### config.mk
export PLATFORM = ihp-sg13g2
export DESIGN_NAME = slurm16_cpu_mem_arbiter
export DESIGN_NICKNAME = d
export VERILOG_FILES = /design/src/rtl/slurm16_cpu_mem_arbiter_pkg.sv /design/src/rtl/slurm16_rr_picker.sv /design/src/rtl/slurm16_cpu_mem_arbiter.sv
export SDC_FILE = /design/constraint.sdc
export NUM_CORES = 1
export LEC_CHECK = 0
export BUFFER_PORTS_ARGS = -buffer_cell sg13g2_buf_2
export CELL_PAD_IN_SITES_DETAIL_PLACEMENT = 2
export CELL_PAD_IN_SITES_GLOBAL_PLACEMENT = 2
export CORE_MARGIN = 30
export CORE_UTILIZATION = 25
export CTS_CLUSTER_SIZE = 4
export DETAILED_ROUTE_END_ITERATION = 16
export GPL_ROUTABILITY_DRIVEN = 0
export PLACE_DENSITY = 0.85
export SLEW_MARGIN = 20
export SYNTH_ARGS = -nofsm -noshare
export SYNTH_HDL_FRONTEND = slang
export SYNTH_SLANG_ARGS = --single-unit
### constraint.sdc
create_clock -name CLK -period 0.85 [get_ports CLK]
set_input_delay 0.085 -clock CLK [delete_from_list [all_inputs] [get_ports CLK]]
set_output_delay 0.085 -clock CLK [all_outputs]
set_load 0.02 [all_outputs]
### src/rtl/slurm16_cpu_mem_arbiter_pkg.sv
// Shared definitions for the SLURM16 CPU-side memory arbiter.
// Contents: FSM state encoding, channel-count limit, pointer-width helper.
package slurm16_cpu_mem_arbiter_pkg;

    typedef enum logic [1:0] {
        ST_IDLE = 2'd0,
        ST_BUSY = 2'd1,
        ST_DONE = 2'd2
    } arb_state_t;

    localparam int MAX_CHANNELS = 8;

    // Width of a channel index / round-robin pointer; never narrower than 1 bit.
    function automatic int ptr_width(input int n);
        return (n > 1) ? $clog2(n) : 1;
    endfunction

endpackage

### src/rtl/slurm16_rr_picker.sv
// Request picker: finds the first asserted request searching upward from a
// start pointer, wrapping modulo CHANNELS.
// Ports:
//   i_req   - per-channel request vector
//   i_ptr   - search start (ignored when ROUND_ROBIN=0, search starts at 0)
//   o_grant - one-hot winner (all zero when no request)
//   o_idx   - index of the winner
//   o_any   - at least one request present
module slurm16_rr_picker #(
    parameter int CHANNELS    = 2,
    parameter int ROUND_ROBIN = 0,
    parameter int PTR_W       = 1
) (
    input  logic [CHANNELS-1:0] i_req,
    input  logic [PTR_W-1:0]    i_ptr,
    output logic [CHANNELS-1:0] o_grant,
    output logic [PTR_W-1:0]    o_idx,
    output logic                o_any
);

    int                w_base;
    logic [PTR_W-1:0]  w_cand;

    // Circular first-one search starting at the (effective) pointer.
    always_comb begin
        o_grant = '0;
        o_idx   = '0;
        o_any   = 1'b0;
        w_cand  = '0;
        w_base  = (ROUND_ROBIN != 0) ? int'(i_ptr) : 0;
        for (int k = 0; k < CHANNELS; k++) begin
            w_cand = PTR_W'((w_base + k) % CHANNELS);
            if (!o_any && i_req[w_cand]) begin
                o_grant[w_cand] = 1'b1;
                o_idx           = w_cand;
                o_any           = 1'b1;
            end else begin
                // winner already found or channel idle: keep current result
            end
        end
    end

endmodule

### src/rtl/slurm16_cpu_mem_arbiter.sv
// SLURM16 CPU memory arbiter: merges CHANNELS requesters onto the single
// memory bus, one outstanding access at a time (IDLE -> BUSY -> DONE).
// Ports:
//   CLK, RSTb                     - clock, async active-low reset
//   ch_valid/ch_wr/ch_addr/
//   ch_data/ch_mask               - per-channel request (packed per channel)
//   ch_accept                     - one-hot, request captured this cycle
//   ch_resp_valid/ch_resp_data    - one-hot completion pulse, read data
//   memory_*                      - SLURM16 bus (valid/ready handshake)
//   halt_req/halted               - stop granting; reports idle while halted
module slurm16_cpu_mem_arbiter
    import slurm16_cpu_mem_arbiter_pkg::*;
#(
    parameter int BITS         = 16,
    parameter int ADDRESS_BITS = 16,
    parameter int CHANNELS     = 2,
    parameter int ROUND_ROBIN  = 0
) (
    input  logic                         CLK,
    input  logic                         RSTb,
    input  logic [CHANNELS-1:0]          ch_valid,
    input  logic [CHANNELS-1:0]          ch_wr,
    input  logic [CHANNELS*ADDRESS_BITS-1:0] ch_addr,
    input  logic [CHANNELS*BITS-1:0]     ch_data,
    input  logic [CHANNELS*2-1:0]        ch_mask,
    output logic [CHANNELS-1:0]          ch_accept,
    output logic [CHANNELS-1:0]          ch_resp_valid,
    output logic [BITS-1:0]              ch_resp_data,
    output logic [ADDRESS_BITS-1:0]      memory_address,
    output logic [BITS-1:0]              memory_out,
    output logic                         memory_wr,
    output logic [1:0]                   memory_wr_mask,
    output logic                         memory_valid,
    input  logic                         memory_ready,
    input  logic [BITS-1:0]              memory_in,
    input  logic                         halt_req,
    output logic                         halted
);

    localparam int PTR_W = ptr_width(CHANNELS);

    arb_state_t               r_state;
    logic [PTR_W-1:0]         r_owner;
    logic [PTR_W-1:0]         r_ptr;
    logic [ADDRESS_BITS-1:0]  r_addr;
    logic [BITS-1:0]          r_data;
    logic [1:0]               r_mask;
    logic                     r_wr;
    logic                     r_mem_valid;
    logic [CHANNELS-1:0]      r_resp_valid;

    logic [CHANNELS-1:0]      w_grant;
    logic [PTR_W-1:0]         w_idx;
    logic                     w_any;
    logic                     w_take;

    slurm16_rr_picker #(
        .CHANNELS    (CHANNELS),
        .ROUND_ROBIN (ROUND_ROBIN),
        .PTR_W       (PTR_W)
    ) u_picker (
        .i_req   (ch_valid),
        .i_ptr   (r_ptr),
        .o_grant (w_grant),
        .o_idx   (w_idx),
        .o_any   (w_any)
    );

    // A grant happens only from IDLE, with halt released and something pending.
    assign w_take    = (r_state == ST_IDLE) && !halt_req && w_any;
    assign ch_accept = w_take ? w_grant : '0;
    assign halted    = halt_req && (r_state == ST_IDLE);

    // Synchronous memory: read data arrives in the cycle after ready, so it is
    // passed straight through while the completion pulse is high.
    assign ch_resp_data = (r_state == ST_DONE) ? memory_in : '0;

    assign memory_address = r_addr;
    assign memory_out     = r_data;
    assign memory_wr      = r_wr;
    assign memory_wr_mask = r_mask;
    assign memory_valid   = r_mem_valid;
    assign ch_resp_valid  = r_resp_valid;

    // Access FSM with capture registers and round-robin pointer.
    always_ff @(posedge CLK or negedge RSTb) begin
        if (!RSTb) begin
            r_state      <= ST_IDLE;
            r_owner      <= '0;
            r_ptr        <= '0;
            r_addr       <= '0;
            r_data       <= '0;
            r_mask       <= 2'b00;
            r_wr         <= 1'b0;
            r_mem_valid  <= 1'b0;
            r_resp_valid <= '0;
        end else begin
            case (r_state)
                ST_IDLE: begin
                    if (w_take) begin
                        r_owner     <= w_idx;
                        r_addr      <= ch_addr[w_idx*ADDRESS_BITS +: ADDRESS_BITS];
                        r_data      <= ch_data[w_idx*BITS +: BITS];
                        r_mask      <= ch_mask[w_idx*2 +: 2];
                        r_wr        <= ch_wr[w_idx];
                        r_mem_valid <= 1'b1;
                        r_state     <= ST_BUSY;
                        // Rotate so the winner becomes lowest priority next time.
                        if (int'(w_idx) == CHANNELS - 1) begin
                            r_ptr <= '0;
                        end else begin
                            r_ptr <= w_idx + 1'b1;
                        end
                    end else begin
                        r_state <= ST_IDLE;
                    end
                end
                ST_BUSY: begin
                    if (memory_ready) begin
                        r_mem_valid  <= 1'b0;
                        r_resp_valid <= CHANNELS'(1) << r_owner;
                        r_state      <= ST_DONE;
                    end else begin
                        r_state <= ST_BUSY;
                    end
                end
                ST_DONE: begin
                    r_resp_valid <= '0;
                    r_state      <= ST_IDLE;
                end
                default: begin
                    r_mem_valid  <= 1'b0;
                    r_resp_valid <= '0;
                    r_state      <= ST_IDLE;
                end
            endcase
        end
    end

endmodule
* After elaboration in Yosys (flattened, before gate mapping)
Cells that the tools add are included.
** Storage, ports and cells
- Flip-flop bits (word level) :: 41
- Output and inout bits :: 57
- Input port bits :: 92
** Operators by class
- Mux-type cells :: 15
- Shift-type cells :: 4
- Order comparisons :: 1
- Reduce and logical (&&, ||, !) cells :: 10
- Bitwise logic cells :: 2
- Eq/ne operators :: 4
** Operator list (count)
- $shiftx A32 B6 Y16 :: 2
- $mux W16 :: 1
- $mux W1 :: 8
- $pmux W2 S2 :: 2
- $mux W2 :: 3
- $logic_and A1 B1 Y1 :: 4
- $ne A2 B2 Y1 const B :: 2
- $reduce_and A2 Y1 :: 2
- $shiftx A4 B3 Y2 :: 1
- $pmux W1 S3 :: 1
- $reduce_and A3 Y1 :: 1
- $eq A2 B1 Y1 const B :: 1
- $eq A2 B2 Y1 const B :: 1
- $logic_not A1 Y1 :: 2
- $logic_not A2 Y1 :: 1
- $lt A1 B2 Y1 const B :: 1
- $not A1 Y1 :: 2
- $shl A1 B1 Y2 const A :: 1

* Logic depth before layout (Yosys ltp)
Gate-level depths: netlist of the first run.
- Depth after elaboration :: 7
- Depth in mapped cells :: 5
- Gate-level depth less buffers :: 3

* Cells and area by module
From an unflattened synthesis of the first run, not the netlist that was laid out.
** Unflattened totals
- Cell total of the unflattened synthesis :: 164
- Area total of the unflattened synthesis :: 3886.4 µm²
** By module, submodules not included
- slurm16_cpu_mem_arbiter :: cells each 160, times used 1, area an instance 3853.8 µm²
- slurm16_rr_picker :: cells each 4, times used 1, area an instance 32.7 µm²

* Least setup slack after synthesis of the first run
Ideal clock, no wire load.
- Path type :: register to register
- Start point :: reg r_state[0]
- End point :: reg r_addr[0], in the netlist memory_address[0]
- Buffers on the path :: 2
- Stages on the path, launching flop included :: 6
- Data arrival time :: 0.735 ns
- Setup time :: 0.122 ns
- Setup slack :: -0.007 ns
- Cells stage by stage :: dfrbpq_1 nor3_2 o21ai_1 buf_4 buf_8 mux2_1
** Between the ends
- Word-level cells in the longest chain between the ends :: 4
** RTL lines
- start: declaration :: RTL line slurm16_cpu_mem_arbiter.sv:42 : arb_state_t r_state;
- start signal: assignment :: RTL line slurm16_cpu_mem_arbiter.sv:88 : r_state <= ST_IDLE;
- start signal: assignment :: RTL line slurm16_cpu_mem_arbiter.sv:107 : r_state <= ST_BUSY;
- start signal: assignment :: RTL line slurm16_cpu_mem_arbiter.sv:115 : r_state <= ST_IDLE;
- $logic_not A2 Y1 *
- $logic_and A1 B1 Y1 (2 in a row) :: RTL line slurm16_cpu_mem_arbiter.sv:70 : assign w_take = (r_state == ST_IDLE) && !halt_req && w_any;
- $reduce_and A2 Y1 (no line) *
- end signal: assignment :: RTL line slurm16_cpu_mem_arbiter.sv:102 : r_addr <= ch_addr[w_idx*ADDRESS_BITS +: ADDRESS_BITS];
- end: declaration :: RTL line slurm16_cpu_mem_arbiter.sv:45 : logic [ADDRESS_BITS-1:0] r_addr;
Every way passes the cells marked *; elsewhere a longest branch is shown, timed or not.
A chain may end at the register's enable or synchronous reset.

* Worst setup path after layout of the first run
- Start point :: reg r_state[0]
- End point :: out ch_accept[0]
** Between the ends
- Word-level cells in the longest chain between the ends :: 4
** RTL lines
- $logic_not A2 Y1
- $logic_and A1 B1 Y1 (2 in a row) :: RTL line slurm16_cpu_mem_arbiter.sv:70
- $mux W2 :: RTL line slurm16_cpu_mem_arbiter.sv:71 : assign ch_accept = w_take ? w_grant : '0;
- end: declaration :: RTL line slurm16_cpu_mem_arbiter.sv:26 : output logic [CHANNELS-1:0] ch_accept,
No other way between the ends.

==> results of run 1 <==
==> registers in the layout (all words and copies together) (netlist names) <==
register,count
memory_wr,1
memory_wr_mask,2
memory_valid,1
ch_resp_valid,2
memory_out,16
r_state,2
memory_address,16
r_owner,1
==> layout by cell type, fill, tap and decap left out, types with 2 or more instances in the layout <==
cell / synthesis / routed
dfrbpq_1: 41 / 39
buf_2: 0 / 138
buf_4: 2 / 11
dfrbpq_2: 0 / 2
buf_8: 6 / 34
nand2_1: 3 / 2
a21oi_1: 3 / 2
buf_16: 0 / 4
mux2_2: 7 / 7
inv_1: 3 / 10
o21ai_1: 2 / 2
buf_1: 1 / 10
and2_1: 18 / 15
nor3_2: 1 / 2
mux2_1: 63 / 63
and2_2: 0 / 3
==> through the flow <==
stage	setup slack, ns	util	power (uW)
after CTS	-0.167	0.407	7110
after global routing	-0.249	0.414	7450
after global placement	-0.0920	0.365	5910
final	-0.167	0.414	7090
after detailed placement	-0.328	0.365	5980
after floorplan	0.00925	-	4890
==> where the power goes <==
| part | internal [uW] | switching (uW) | total, uW |
|---|---|---|---|
| sequential | 3530 | 240 | 3770 |
| combinational | 1340 | 1080 | 2420 |
| clock | 414 | 484 | 899 |
| total | 5280 | 1810 | 7090 |
==> layer usage <==
metal	up-vias	wire [um]	global-route usage
Metal3	4	4930	0.0685
Metal2	835	9070	0.162
Metal4	0	44	0
Metal5	-	0	0
Metal1	983	-	-
==> critical path, stage by stage, from the launching register on <==
cell and delay (ns):
dfrbpq_2 0.20, buf_2 0.09, nor3_2 0.10, buf_2 0.11, and2_2 0.12, buf_8 0.08
==> area by class of cell <==
class	count	area [sq um]
Fill cell	960	8740
Timing Repair Buffer	188	2340
Sequential cell	41	2010
Multi-Input combinational cell	107	1650
Clock buffer	9	131
Clock inverter	7	38.1
Inverter	3	16.3
==> logic make-up after synthesis <==
kind of cell / Yosys count / synth area share
flops: 41 / 0.525
simple gates: 31 / 0.0744
buf+inv: 12 / 0.0507
mux: 70 / 0.335
compound gates: 6 / 0.0147
==> final timing paths <==
check	startpoint	to	slack [ns]	cells after the start
max in group asynchronous	RSTb	memory_address[14]	0.45	2
worst min-delay path	memory_ready	r_state[0]	0.05	2
worst min register to register	ch_resp_valid[1]	ch_resp_valid[1]	0.30	2
min in group asynchronous	RSTb	memory_out[10]	0.10	1
worst max register to register	r_state[0]	memory_address[8]	-0.14	6
worst max-delay path	r_state[0]	ch_accept[0]	-0.17	5
==> timing repair <==
action	CTS	global route
resized for setup	37	16
setup buffers	9	1
pin swaps	15	4
endpoints found under the setup margin	51	59
==> reports/metrics.cfg, run 1 <==
[sta]
finalWorstSetupSlack_ns=-0.167
period_share=1.20
whs_ns=0.0473
finalCriticalPeriod_ns=1.02
final.setup.tns_ns=-7.09
finalHoldViolCount=0
drv_fanout=0
maxSlewHeadroom=0.909
drv_slew=0
fmaxAchievable_mhz=984
fin_skew_ns=0.00584
worst_pin_slew_ns=0.227
setup_viol=56
rsz0062_at_grt=yes

[cells_and_area]
drive_gt1_frac=0.580
num_antenna_cells=0
fin_cells=355
area_growth_pct=61.6
final_cell_area_sq_um=6180
nNetsFinal=442

[logic_synthesis]
synth.distinct_cells=21
synth_largest_area_cell=dfrbpq_1
synth-main-ff-cell=dfrbpq_1
yosys.area.top_type_share=0.525
synth.most_common_cell=mux2_1
synth_seq_area_share=0.525
syn_inst=160
synth_seq_cells=41
synth_warnings=1
synth_nets=252
yosys-top-cells-area=dfrbpq_1 (52%), mux2_1 (30%), and2_1 (4.3%)
synth_area_per_cell_sq_um=23.9
synth_common_cells=mux2_1 (63), dfrbpq_1 (41), and2_1 (18)
synthesis.area_sq_um=3830

[placement]
port_buffers=148
dp.cells=331
dp_hpwl_mm=11.7
dpl_cell_area_sq_um=5450

[setup_path]
startpoint_type=flop
arrival_ns=0.93
endpoint_kind=output port
worst-path-max-fanout=3
path_class=reg2out
required_ns=0.76

[drt]
drt_iter0_markers=79
drc=0
via_per_inst=5.13
firstDrtPassIters=4
wl_per_cell_um=39.6
drtAntennaViolNets=0
wl_mm=14.0
vias=1822

[outcome]
violations=negative setup slack
status=finished, violations left

[grt]
grt_pass1_wl_mm=19.4
grt_usage=0.0551
grt_overflow_total=0
antenna_found_initial=0
grt_pass1_vias=2108
grt_max_degree=9

[die]
core_sq_um=14900
die_y_um=184
dieArea_sq_um=33800
core.rowCount=32
ios=149
die_w_um=184
taps=0
start_util=0.256

[clock_tree]
clk_latency_ns=0.23
clockRootBuffer=buf_4
cts_buffer_depth=2
cts.reportedPaths.clkPinSlew_ns=0.05
clock-sinks=41
ctsHoldBuffers=0
cts_tree=done
cts_max_level=3
numCtsBuffers=9

[flow_run]
drv_cap=0

[hold_path]
hold_path.class=in2reg

[power_and_ir_drop]
leakagePower_uw=0.600
irDropWorstVdd_mv=18.1
p_per_area_nw_per_um2=1150

No activity file was read; power rests on OpenSTA's default activity.
==> run 2, diff against run 1 <==
--- a/config.mk
+++ b/config.mk
@@ -6,9 +6,10 @@
 export NUM_CORES = 1
 export LEC_CHECK = 0
 export BUFFER_PORTS_ARGS = -buffer_cell sg13g2_buf_2
+export CAP_MARGIN = 10
 export CELL_PAD_IN_SITES_DETAIL_PLACEMENT = 2
 export CELL_PAD_IN_SITES_GLOBAL_PLACEMENT = 2
-export CORE_MARGIN = 30
+export CORE_MARGIN = 20
 export CORE_UTILIZATION = 25
 export CTS_CLUSTER_SIZE = 4
 export DETAILED_ROUTE_END_ITERATION = 16
==> reports/metrics.cfg, run 2 (synthesized netlist as in run 1, its figures left out) <==
[outcome]
status=finished, violations left
violations=negative setup slack

[cells_and_area]
area_growth_pct=61.0
fin_cells=356
final_cell_area_sq_um=6160
multiInputGateArea_sq_um=1650
final_common_cell=buf_2
final_cell_mix=buf_2 (140), mux2_1 (63), dfrbpq_1 (39)
nNetsFinal=443
fillers=964
num_antenna_cells=0
register_area_sq_um=2010
drive_gt1_frac=0.587

[sta]
maxSlewHeadroom=0.938
drv_slew=0
setup_viol=56
period_share=1.22
fmaxAchievable_mhz=966
final.setup.tns_ns=-6.19
rsz0062_at_grt=yes
finalCriticalPeriod_ns=1.04
drv_fanout=0
fin_skew_ns=0.00495
finalHoldViolCount=0
finalWorstSetupSlack_ns=-0.185
worst_pin_slew_ns=0.154

[hold_path]
hold_path.class=in2reg
min_to=r_state[1]
hold_start=memory_ready
hold_depth=3

[setup_path]
arrival_ns=0.95
required_ns=0.76
worst-path-max-fanout=6
startpoint_type=flop
cp.depth=4
endpoint_kind=output port
path_cells=nor2b_2 -> buf_1 -> and2_1 -> buf_8
reg2reg_slack_ns=-0.11
cp_top_family=simple AND/OR/NAND/NOR gates
slowest_delay_ns=0.20
reg2reg_from=r_state[1]
path_buf_inv=2
rr_endpoint=memory_out[2]
cp_slowest_cell=dfrbpq_2
path_class=reg2out
r2r_cells=7

[clock_tree]
cts_buffer_depth=2
cts_tree=done
cts_max_level=3
cts.reportedPaths.clkPinSlew_ns=0.05
clk_latency_ns=0.22
clockRootBuffer=buf_4
clock-sinks=41
ctsHoldBuffers=0
numCtsBuffers=9

[flow_run]
drv_cap=0

[drt]
wl_mm=12.8
drt_iter0_markers=60
firstDrtPassIters=4
drc=0
drtAntennaViolNets=0
vias=1851
wl_per_cell_um=36.0
via_per_inst=5.20

[grt]
grt_pass1_vias=2122
grt_usage=0.0629
antenna_found_initial=0
grt_pass1_wl_mm=17.7
grt_max_degree=9
grt_overflow_total=0

[power_and_ir_drop]
p_comb_frac=0.336
irDropWorstVdd_mv=11.9
clockPowerShare=0.127
p_per_area_nw_per_um2=1140
p_int_uw=5260
leakagePower_uw=0.597
p_seq_frac=0.537
swShare=0.253
p_sw_uw=1790

[placement]
dpl_cell_area_sq_um=5410
dp_hpwl_mm=10.3
dp.cells=332
port_buffers=148

[die]
taps=0
die_y_um=164
core.rowCount=32
dieArea_sq_um=26800
die_w_um=164
ios=149
start_util=0.256
core_sq_um=14900

==> run 2: changes by cell type in the layout (fill, tap and decap cells not counted), sizes merged <==
cell,change
buf,+1
==> run 2: worst max path at each step <==
stage               slack [ns]   startpoint           endpoint
detailed placement       -0.14  ch_valid[1]  memory_address[8]
floorplan                0.009   r_state[1]  memory_address[0]
global placement          -0.1  ch_valid[1]  memory_address[9]
finish                   -0.19   r_state[1]    ch_resp_data[1]
global route             -0.27   r_state[1]    ch_resp_data[1]
CTS                      -0.17   r_state[1]    ch_resp_data[7]
==> run 2: stage by stage <==
step	hold slack (ns)	worst slack (ns)	util	power [uW]
2_1_floorplan	0.166	0.00925	-	4890
3_3_place_gp	0.271	-0.0990	0.363	5860
3_5_place_dp	0.279	-0.144	0.363	5940
4_1_cts	0.0342	-0.169	0.405	7060
5_1_grt	0.0419	-0.266	0.413	7370
6_report	0.0611	-0.185	0.413	7050
==> run 2: worst min-delay path: stages <==
cell and delay, ns:
buf_2 0.08, inv_1 0.04, nor2_1 0.04
==> run 2: timing repair <==
| action | in CTS | in global routing |
|---|---|---|
| gates resized for setup | 35 | 17 |
| setup endpoints to repair | 53 | 57 |
| pin swaps | 15 | 4 |
| endpoints found under the hold margin | 0 | 0 |
| setup buffers | 8 | 2 |
==> run 2: final cells by class <==
type / instances / share of cell area
sequential: 41 / 0.327
clock inverter: 7 / 0.00618
timing repair buffer: 189 / 0.375
inverter: 3 / 0.00265
clock buffer: 9 / 0.0212
multi-input combinational: 107 / 0.268
==> run 2: power groups by stage <==
stage	clock network [uW]	logic [uW]	registers, uW
global placement	0	2060	3800
CTS	935	2320	3800
floorplan	0	747	4150
detailed placement	0	2100	3840
global route	1000	2530	3850
finish	893	2370	3780
==> run 2: routing by layer <==
layer / up-vias / global-route usage / wire [um]
Metal1: 987 / - / -
Metal2: 854 / 0.188 / 8360
Metal3: 10 / 0.0774 / 4370
Metal4: 0 / 0 / 64
Metal5: - / 0 / 0
==> run 3, diff against run 2 <==
--- a/config.mk
+++ b/config.mk
@@ -14,7 +14,7 @@
 export CTS_CLUSTER_SIZE = 4
 export DETAILED_ROUTE_END_ITERATION = 16
 export GPL_ROUTABILITY_DRIVEN = 0
-export PLACE_DENSITY = 0.85
+export PLACE_DENSITY_LB_ADDON = 0.1
 export SLEW_MARGIN = 20
 export SYNTH_ARGS = -nofsm -noshare
 export SYNTH_HDL_FRONTEND = slang
==> constraint.sdc (replaced) <==
create_clock -name CLK -period 0.85 [get_ports CLK]
set_input_delay 0.17 -clock CLK [delete_from_list [all_inputs] [get_ports CLK]]
set_output_delay 0.17 -clock CLK [all_outputs]
set_load 0.02 [all_outputs]
==> reports/metrics.cfg, run 3 (synthesized netlist as in run 1, its figures left out) <==
[grt]
grt_pass1_wl_mm=16.4
grt_usage=0.0579
grt_pass1_vias=2146
grt_overflow_total=0
antenna_found_initial=0
grt_max_degree=9

[setup_path]
required_ns=0.68
slowest_delay_ns=0.20
cp_slowest_cell=dfrbpq_2
path_cells=nor2b_2 -> buf_2 -> and2_1 -> buf_8
reg2reg_slack_ns=-0.19
endpoint_kind=output port
path_buf_inv=2
startpoint_type=flop
worst-path-max-fanout=4
arrival_ns=0.92
cp_top_family=simple AND/OR/NAND/NOR gates
path_class=reg2out

[sta]
maxSlewHeadroom=0.919
fin_skew_ns=0.00505
whs_ns=0.129
worst_pin_slew_ns=0.202
drv_slew=0
setup_viol=57
finalCriticalPeriod_ns=1.09
finalWorstSetupSlack_ns=-0.239
finalHoldViolCount=0
final.setup.tns_ns=-9.86
drv_fanout=0
rsz0062_at_grt=yes
fmaxAchievable_mhz=918
period_share=1.28

[power_and_ir_drop]
p_sw_uw=1740
p_int_uw=5200
p_seq_frac=0.542
p_comb_frac=0.329
swShare=0.251
finalPower_uw=6940
leakagePower_uw=0.594
clockPowerShare=0.129
p_per_area_nw_per_um2=1140
irDropWorstVdd_mv=15.4

[clock_tree]
cts_max_level=3
cts_tree=done
clockRootBuffer=buf_4
clk_latency_ns=0.23
cts.reportedPaths.clkPinSlew_ns=0.05
numCtsBuffers=9
clock-sinks=41
cts_buffer_depth=2
ctsHoldBuffers=0

[die]
die_y_um=164
core.rowCount=32
taps=0
core_sq_um=14900
dieArea_sq_um=26800
start_util=0.256
ios=149
die_w_um=164

[drt]
firstDrtPassIters=2
wl_mm=11.8
drtAntennaViolNets=0
drc=0
wl_per_cell_um=33.0
vias=1795
via_per_inst=5.01
drt_iter0_markers=62

[placement]
port_buffers=148
dp_hpwl_mm=9.81

[cells_and_area]
fillers=1002
final_common_cell=buf_2
final_cell_mix=buf_2 (137), mux2_1 (63), dfrbpq_1 (39)
area_growth_pct=58.8
num_antenna_cells=0
drive_gt1_frac=0.556
nNetsFinal=445

[hold_path]
hold_path.class=in2reg

[flow_run]
drv_cap=0

[outcome]
status=finished, violations left
violations=negative setup slack

[run 3: worst paths after layout]
kind	startpoint	to	depth (start not counted)
setup / recovery	r_state[1]	ch_resp_data[10]	4
hold / removal	memory_ready	r_state[1]	3
setup reg to reg	r_state[1]	memory_out[3]	7
hold reg to reg	memory_valid	memory_valid	2
max in group asynchronous	RSTb	memory_address[8]	3
min in group asynchronous	RSTb	memory_out[4]	2
[run 3: routing by layer]
metal / wire length (um) / GRT usage / up-vias / part of all wire
Metal5: 0 / 0 / - / 0
Metal2: 6620 / 0.144 / 804 / 0.56
Metal1: - / - / 989 / -
Metal4: 3 / 0 / 0 / 0.00025
Metal3: 5200 / 0.0932 / 2 / 0.44
[run 3: timing repair]
action                                  CTS  global route
setup buffers                             8             3
gates resized for setup                  18            14
endpoints found under the setup margin   51            58
pin swaps                                14             3
[run 3: worst reg2reg max path: stages, from the launching register on]
cell	delay (ns)
dfrbpq_2	0.20
buf_1	0.08
nor3_2	0.04
buf_1	0.07
o21ai_1	0.09
buf_4	0.18
buf_8	0.09
mux2_2	0.17
[run 3: final cells by class]
type,instances,area (sq um),share of cell area
inverters,3,16.3,0.00269
repair buffers,191,2240,0.368
clock buffers,9,131,0.0215
clock inverters,7,38.1,0.00627
multi-input cells,107,1640,0.271
flip-flops and latches,41,2010,0.331
[run 3: power groups by stage]
| stage | clock (uW) | combinational [uW] | sequential [uW] |
|---|---|---|---|
| floorplan | 0 | 752 | 4150 |
| global route | 1010 | 2440 | 3830 |
| finish | 898 | 2280 | 3760 |
| CTS | 935 | 2270 | 3780 |
| detailed placement | 0 | 2150 | 3800 |
| global placement | 0 | 2130 | 3800 |
[run 3: per-stage QoR]
stage / instance area [sq um] / util / setup slack (ns) / std cells
after global placement: 5480 / 0.367 / -0.138 / 332
after floorplan: 3840 / - / 0.00481 / 160
after global routing: 6080 / 0.407 / -0.319 / 358
after detailed placement: 5480 / 0.367 / -0.164 / 332
final: 6080 / 0.407 / -0.239 / 358
after CTS: 5950 / 0.399 / -0.233 / 356
